--- src/rtl/load_store_unit.sv ---
// Data-side load/store stage: byte/half/word loads with extension, sub-word stores via read-modify-write.
// Optional macro LSU_MISALIGN_CHECK_EN enables misaligned-address error reporting.
module load_store_unit #(
  parameter int WORD_LEN = 32
) (
  input  logic                clk,
  input  logic                rst_n,
  input  logic                req_valid,
  output logic                req_ready,
  input  logic                req_wen,
  input  logic [2:0]          req_funct3,
  input  logic [WORD_LEN-1:0] req_addr,
  input  logic [WORD_LEN-1:0] req_wdata,
  output logic                resp_valid,
  output logic [WORD_LEN-1:0] resp_rdata,
  output logic                resp_err,
  output logic [WORD_LEN-1:0] d_addr,
  input  logic [WORD_LEN-1:0] rdata,
  output logic                wen,
  output logic [WORD_LEN-1:0] wdata
);

  typedef enum logic [2:0] {IDLE, ADDR, DATA, WRITE, RESP} state_t;

  state_t              state, state_n;
  logic [1:0]          off_q, off_n;
  logic [2:0]          funct3_q, funct3_n;
  logic                store_q, store_n;
  logic [WORD_LEN-1:0] sdata_q, sdata_n;
  logic                resp_valid_n, resp_err_n, wen_n;
  logic [WORD_LEN-1:0] resp_rdata_n, d_addr_n, wdata_n;

  logic                illegal, misalign, req_err;
  logic [7:0]          lane_b;
  logic [15:0]         lane_h;
  logic [WORD_LEN-1:0] load_val, merged;

  assign req_ready = (state == IDLE);

  always_comb begin
    if (req_wen) illegal = (req_funct3 > 3'd2);
    else         illegal = (req_funct3 == 3'd3) || (req_funct3[2:1] == 2'b11);
`ifdef LSU_MISALIGN_CHECK_EN
    case (req_funct3[1:0])
      2'b01:   misalign = req_addr[0];
      2'b10:   misalign = |req_addr[1:0];
      default: misalign = 1'b0;
    endcase
`else
    misalign = 1'b0;
`endif
    req_err = illegal | misalign;
  end

  // Lane selection; offsets below the access size are ignored (only matters when unchecked)
  always_comb begin
    case (off_q)
      2'd0:    lane_b = rdata[7:0];
      2'd1:    lane_b = rdata[15:8];
      2'd2:    lane_b = rdata[23:16];
      default: lane_b = rdata[31:24];
    endcase
    lane_h = off_q[1] ? rdata[31:16] : rdata[15:0];
    case (funct3_q)
      3'd0:    load_val = {{24{lane_b[7]}}, lane_b};
      3'd1:    load_val = {{16{lane_h[15]}}, lane_h};
      3'd2:    load_val = rdata;
      3'd4:    load_val = {24'd0, lane_b};
      3'd5:    load_val = {16'd0, lane_h};
      default: load_val = '0;
    endcase
    merged = rdata;
    if (funct3_q[1:0] == 2'b00) begin
      case (off_q)
        2'd0:    merged[7:0]   = sdata_q[7:0];
        2'd1:    merged[15:8]  = sdata_q[7:0];
        2'd2:    merged[23:16] = sdata_q[7:0];
        default: merged[31:24] = sdata_q[7:0];
      endcase
    end else if (off_q[1]) begin
      merged[31:16] = sdata_q[15:0];
    end else begin
      merged[15:0] = sdata_q[15:0];
    end
  end

  always_comb begin
    state_n      = state;
    off_n        = off_q;
    funct3_n     = funct3_q;
    store_n      = store_q;
    sdata_n      = sdata_q;
    resp_valid_n = 1'b0;
    resp_err_n   = 1'b0;
    resp_rdata_n = resp_rdata;
    d_addr_n     = d_addr;
    wen_n        = 1'b0;
    wdata_n      = wdata;
    case (state)
      IDLE: if (req_valid) begin
        off_n    = req_addr[1:0];
        funct3_n = req_funct3;
        store_n  = req_wen;
        sdata_n  = req_wdata;
        d_addr_n = {req_addr[WORD_LEN-1:2], 2'b00};
        if (req_err) begin
          state_n      = RESP;
          resp_valid_n = 1'b1;
          resp_err_n   = 1'b1;
          resp_rdata_n = '0;
        end else if (req_wen && req_funct3 == 3'd2) begin
          state_n = WRITE;
          wen_n   = 1'b1;
          wdata_n = req_wdata;
        end else begin
          state_n = ADDR;
        end
      end
      ADDR: state_n = DATA;
      DATA: begin
        if (store_q) begin
          state_n = WRITE;
          wen_n   = 1'b1;
          wdata_n = merged;
        end else begin
          state_n      = RESP;
          resp_valid_n = 1'b1;
          resp_rdata_n = load_val;
        end
      end
      WRITE: begin
        state_n      = RESP;
        resp_valid_n = 1'b1;
        resp_rdata_n = '0;
      end
      RESP:    state_n = IDLE;
      default: state_n = IDLE;
    endcase
  end

  always_ff @(posedge clk or negedge rst_n) begin
    if (!rst_n) begin
      state      <= IDLE;
      off_q      <= '0;
      funct3_q   <= '0;
      store_q    <= 1'b0;
      sdata_q    <= '0;
      resp_valid <= 1'b0;
      resp_err   <= 1'b0;
      resp_rdata <= '0;
      d_addr     <= '0;
      wen        <= 1'b0;
      wdata      <= '0;
    end else begin
      state      <= state_n;
      off_q      <= off_n;
      funct3_q   <= funct3_n;
      store_q    <= store_n;
      sdata_q    <= sdata_n;
      resp_valid <= resp_valid_n;
      resp_err   <= resp_err_n;
      resp_rdata <= resp_rdata_n;
      d_addr     <= d_addr_n;
      wen        <= wen_n;
      wdata      <= wdata_n;
    end
  end

endmodule

--- config.mk ---
export PLATFORM = asap7
export DESIGN_NAME = load_store_unit
export DESIGN_NICKNAME = d
export VERILOG_FILES = /design/src/rtl/load_store_unit.sv
export SDC_FILE = /design/constraint.sdc
export NUM_CORES = 1
export LEC_CHECK = 0
export BUFFER_PORTS_ARGS = -buffer_cell BUFx2_ASAP7_75t_R
export CAP_MARGIN = 5
export CORE_MARGIN = 1.2
export CORE_UTILIZATION = 40
export CORNER = TC
export DETAILED_ROUTE_END_ITERATION = 16
export PLACE_DENSITY = 0.74
export SYNTH_ARGS = -nofsm -noshare
export SYNTH_HDL_FRONTEND = slang
export SYNTH_SLANG_ARGS = --single-unit
export TNS_END_PERCENT = 30
--- constraint.sdc ---
# times in ps, capacitances in fF
create_clock -name clk -period 840 [get_ports clk]
set_input_delay 168 -clock clk [delete_from_list [all_inputs] [get_ports clk]]
set_output_delay 168 -clock clk [all_outputs]
set_load 2 [all_outputs]
; ---- Word-level counts from Yosys, hierarchy flattened
; Index checks and enable logic that the tools add are counted.
; W data, S select, Z words.
[op_classes]
n_eq_ne = 18
muxes = 35
order_cmp = 1
n_reduce_logical = 12
[op_table]
columns = operator, n
row1 = $mux W32, 8
row2 = $pmux W32 S5, 1
row3 = $pmux W32 S3, 1
row4 = $pmux W32 S2, 1
row5 = $mux W16, 3
row6 = $mux W8, 4
row7 = $pmux W8 S3, 1
row8 = $eq A3 B2 Y1 const B, 5
row9 = $pmux W3 S4, 1
row10 = $mux W1, 9
row11 = $mux W3, 3
row12 = $ne A2 B2 Y1 const B, 4
row13 = $eq A3 B1 Y1 const B, 2
row14 = $eq A3 B3 Y1 const B, 2
row15 = $logic_not A3 Y1, 2
row16 = $reduce_and A5 Y1, 1
row17 = $eq A2 B2 Y1 const B, 2
row18 = $logic_not A2 Y1, 2
row19 = $ne A2 B1 Y1 const B, 2
row20 = $reduce_and A4 Y1, 1
row21 = $gt A3 B2 Y1 const B, 1
row22 = $pmux W1 S3, 1
row23 = $reduce_bool A3 Y1, 1
row24 = $reduce_or A3 Y1, 1
row25 = 7 further kinds, 7
[totals]
reg_bits = 122
inputBits = 103
word_cells = 77

; ---- Depth between registers and ports, before layout
[depth]
ltp_word = 6
depth_mapped = 9
ltp_nobuf = 6

; ---- Worst setup path after synthesis
; No wires, ideal clock.
[synth_path]
path_type = input -> register
from = in req_valid
to = reg wdata[24]
setup_time_ps = 18.9
slack_ps = 478.0
n_path_buf = 2
t_required_ps = 821.1
cell_stages = 8
t_arrival_ps = 343.1
cell_sequence = INVx1 > OR3x1 > OA22x2 > BUFx6f > INVx4 > BUFx4f > OA21x2 > AO22x2
[synth_via]
elab_chain_cells = 2
[synth_lines]
columns = element, line
row1 = from (decl), 8  ; input logic req_valid,
row2 = $ne A2 B2 Y1 (no line), n/a
row3 = $reduce_and A5 Y1 (no line), n/a
row4 = to (signal assigned), 165  ; wdata <= wdata_n;
row5 = to (decl), 20  ; output logic [WORD_LEN-1:0] wdata
; Every way passes these cells.
; A chain may end at the register's enable or synchronous reset.

; ---- Worst setup path in the final report
[layout_path]
from = in req_valid
to = reg wdata[20]
; Same word-level chain as after synthesis.

==> run_summary.xml <==
<?xml version="1.0" encoding="UTF-8"?>
<metrics>
  <group name="power">
    <metric name="ir_drop_worst_case_vdd" unit="V">0.002469</metric>
    <metric name="leakagePower" unit="nW">83.25</metric>
    <metric name="fin_total_pwr" unit="mW">1.008</metric>
    <metric name="cellPowerDensity" unit="nW/um^2">8218</metric>
  </group>
  <group name="timing">
    <metric name="min_period" unit="ps">528.9</metric>
    <metric name="rsz0062_at_grt" unit="">no</metric>
    <metric name="relative_max_transition_margin" unit="%">22.87</metric>
    <metric name="post-route-period-util" unit="%">62.97</metric>
    <metric name="tightestPinTransition" unit="ps">246.8</metric>
    <metric name="achievable-frequency" unit="MHz">1891</metric>
    <metric name="worst_clock_skew" unit="ps">6.123</metric>
    <metric name="worst_hold_check_slack" unit="ps">56.92</metric>
    <metric name="final-max-slew-violation-count" unit="">0</metric>
    <metric name="setup_viol" unit="">0</metric>
    <metric name="totalNegativeSetupSlack" unit="ps">0</metric>
    <metric name="timing_hold_violations_final" unit="">0</metric>
  </group>
  <group name="final_layout">
    <metric name="final_core_util" unit="%">50.89</metric>
    <metric name="areaGrowthSynthToFinish" unit="%">24.20</metric>
    <metric name="number_of_standard_cells_in_the_final_layout_excluding_fillers" unit="">1105</metric>
    <metric name="antenna_cells" unit="">0</metric>
    <metric name="design.final.nets" unit="">1081</metric>
    <metric name="commonest_cells_after_routing_fill_and_taps_aside" unit="">BUFx2_ASAP7_75t_R (199), DFFASRHQNx1_ASAP7_75t_R (122), TIEHIx1_ASAP7_75t_R (122)</metric>
    <metric name="layout.cells.most_common" unit="">BUFx2_ASAP7_75t_R</metric>
    <metric name="layout-drive-gt1-share" unit="%">37.94</metric>
  </group>
  <group name="clock_network">
    <metric name="cts.reportedPaths.clkPinSlew" unit="ps">15</metric>
    <metric name="cts_buffers" unit="">17</metric>
    <metric name="cts.htree.levels" unit="">4</metric>
    <metric name="cts.sink_count" unit="">122</metric>
    <metric name="cts_setup_buffers" unit="">0</metric>
    <metric name="cts_resized" unit="">0</metric>
    <metric name="clock_latency" unit="ps">85</metric>
    <metric name="clock_tree.root_cell" unit="">BUFx4_ASAP7_75t_R</metric>
    <metric name="clock_tree_from_tritoncts" unit="">built</metric>
    <metric name="ctsHoldBuffers" unit="">0</metric>
    <metric name="clockBufferDepth" unit="">2</metric>
  </group>
  <group name="die">
    <metric name="die-area" unit="um^2">328.0</metric>
    <metric name="placeableCoreArea" unit="um^2">241.0</metric>
    <metric name="die-width" unit="um">18.11</metric>
    <metric name="top_level_ports" unit="">203</metric>
    <metric name="initial_core_utilization" unit="%">40.97</metric>
    <metric name="core.rowCount" unit="">57</metric>
    <metric name="die_h" unit="um">18.11</metric>
  </group>
  <group name="logic_synthesis">
    <metric name="netlist-cell-type-count" unit="">34</metric>
    <metric name="yosysWarnings" unit="">1</metric>
    <metric name="synth_seq_area_share" unit="%">46.83</metric>
    <metric name="synthCells" unit="">688</metric>
    <metric name="post_synth.cell_area_avg" unit="um^2">0.1435</metric>
    <metric name="synth_seq_cells" unit="">122</metric>
    <metric name="synthesis.area" unit="um^2">98.75</metric>
  </group>
  <group name="critical_path">
    <metric name="critical_path_class" unit="">in -&gt; reg</metric>
    <metric name="worstReg2RegStart" unit="">state[2]</metric>
    <metric name="timing.reg2reg.worst_path_depth" unit="">6</metric>
    <metric name="maximum_fanout_encountered_on_the_critical_timing_path" unit="">34</metric>
    <metric name="worstSetupEndpointType" unit="">register</metric>
    <metric name="cp-startpoint" unit="">req_valid</metric>
    <metric name="worst_setup_path_start_kind" unit="">input pin</metric>
    <metric name="cp.arrival" unit="ps">580</metric>
    <metric name="required" unit="ps">891</metric>
    <metric name="r2r_slack" unit="ps">317</metric>
  </group>
  <group name="worst_hold_path">
    <metric name="hold_start" unit="">wdata[17]</metric>
    <metric name="timing.hold.worst_path_depth" unit="">1</metric>
    <metric name="hold_path_class" unit="">reg -&gt; reg</metric>
  </group>
  <group name="routing">
    <metric name="wl_per_cell" unit="um">2.233</metric>
    <metric name="totalWireLength" unit="um">2468</metric>
    <metric name="vias" unit="">7740</metric>
    <metric name="drt_first_pass_iters" unit="">5</metric>
    <metric name="first_iter_violations" unit="">194</metric>
    <metric name="route.detailed.vias_per_inst" unit="">7.005</metric>
    <metric name="drt_drc_violations_left" unit="">0</metric>
    <metric name="final_antenna_net_count" unit="">0</metric>
  </group>
  <group name="placed_design">
    <metric name="port_buffer_count" unit="">200</metric>
    <metric name="place.gp.congestion" unit="">0.5503</metric>
    <metric name="dpl.cell_count" unit="">1072</metric>
    <metric name="hpwlAfterDp" unit="um">1902</metric>
  </group>
  <group name="flow_run">
    <metric name="drv.max_cap_violation_count" unit="">0</metric>
  </group>
  <group name="global_route">
    <metric name="grt_util_overall" unit="%">9.034</metric>
    <metric name="groute.layer.m4.usage" unit="%">4.767</metric>
    <metric name="use_m3" unit="%">16.21</metric>
    <metric name="vias_in_the_first_global_route" unit="">6970</metric>
    <metric name="grt-ovfl-total" unit="">0</metric>
    <metric name="grt_max_degree" unit="">72</metric>
    <metric name="grt_first_pass_wirelength" unit="um">3723</metric>
    <metric name="grt_busiest_layer" unit="">M2</metric>
    <metric name="grt_use_m2" unit="%">19.96</metric>
  </group>
  <group name="run_status">
    <metric name="outcome" unit="">finished, final reports clean</metric>
  </group>
</metrics>
-- flip-flops by register name (all words and copies together), names as in the netlist, 2 cells and up --
| name | count |
|---|---|
| d_addr | 30 |
| funct3_q | 3 |
| off_q | 2 |
| resp_rdata | 32 |
| sdata_q | 16 |
| state | 3 |
| wdata | 32 |
-- final cells by class --
cell class | instances | area, um^2
clock buffers | 20 | 3.951
clock inverters | 12 | 1.079
fillers | 1321 | 118.4
inverters | 118 | 5.220
multi-input cells | 391 | 42.40
flip-flops and latches | 122 | 46.25
well taps | 114 | 3.324
tie cells | 124 | 5.424
repair buffers | 204 | 15.00
-- worst paths after layout --
| kind | to |
|---|---|
| worst max register to register | wdata[1] |
| worst max-delay path | wdata[20] |
| max in group asynchronous | wdata[12] |
| worst min-delay path | wdata[17] |
| min in group asynchronous | resp_valid |
| worst min register to register | wdata[17] |
-- layer usage --
layer  routed length (um)  vias up  part of all wire (%)
M7                      0        -                     0
M6                      0        0                     0
M5                    161        0                   6.5
M4                    408      135                    17
M3                   1072      677                    43
M2                    826     4092                    33
M1                      -     2836                     -
-- Yosys cell counts (all sizes together) --
cell | instances | area, um^2
AND2 | 54 | 4.841
AND3 | 4 | 0.3499
AND4 | 1 | 0.1021
AO21 | 102 | 8.923
AO211 | 8 | 1.866
AO22 | 31 | 4.243
AO221 | 18 | 2.624
AO222 | 8 | 1.400
AO32 | 25 | 2.916
AOI21 | 9 | 1.050
AOI22 | 8 | 1.166
BUF | 55 | 4.797
DFFASRHQN | 122 | 46.25
INV | 118 | 5.220
NAND2 | 21 | 1.837
NOR2 | 20 | 1.750
OA21 | 27 | 2.756
OA211 | 18 | 2.100
OA22 | 1 | 0.1458
OAI21 | 8 | 0.9331
OAI22 | 16 | 2.333
OR2 | 10 | 0.8748
OR3 | 1 | 0.08748
OR4 | 1 | 0.1021
TIEHI | 1 | 0.04374
TIELO | 1 | 0.04374
-- logic make-up after synthesis --
group                  share of synthesized area [%]
DFF                                            46.83
and+or+nand+nor                                10.07
other                                        0.08859
AOI/OAI and AO/OA                              32.87
buffers and inverters                          10.14
-- through the flow --
step	setup slack [ps]	cell area, um^2
after floorplan	478.0	104.1
after global placement	255.5	117.5
after detailed placement	249.2	117.5
after CTS	328.5	122.5
after global routing	298.9	122.6
final	311.1	122.6
-- worst max-delay path: stages --
cell and delay, ps:
BUFx2_ASAP7_75t_R 17, INVx1_ASAP7_75t_R 8, OR3x1_ASAP7_75t_R 101, OA22x2_ASAP7_75t_R 101
INVx4_ASAP7_75t_R 72, OAI21x1_ASAP7_75t_R 33, OAI22x1_ASAP7_75t_R 23
-- power breakdown --
| part | internal, mW | total (mW) | switching (mW) |
|---|---|---|---|
| clock | 0.104 | 0.182 | 0.0777 |
| combinational | 0.229 | 0.484 | 0.255 |
| sequential | 0.277 | 0.342 | 0.0648 |
| total | 0.610 | 1.01 | 0.398 |
(Power assumes the default switching activity.)
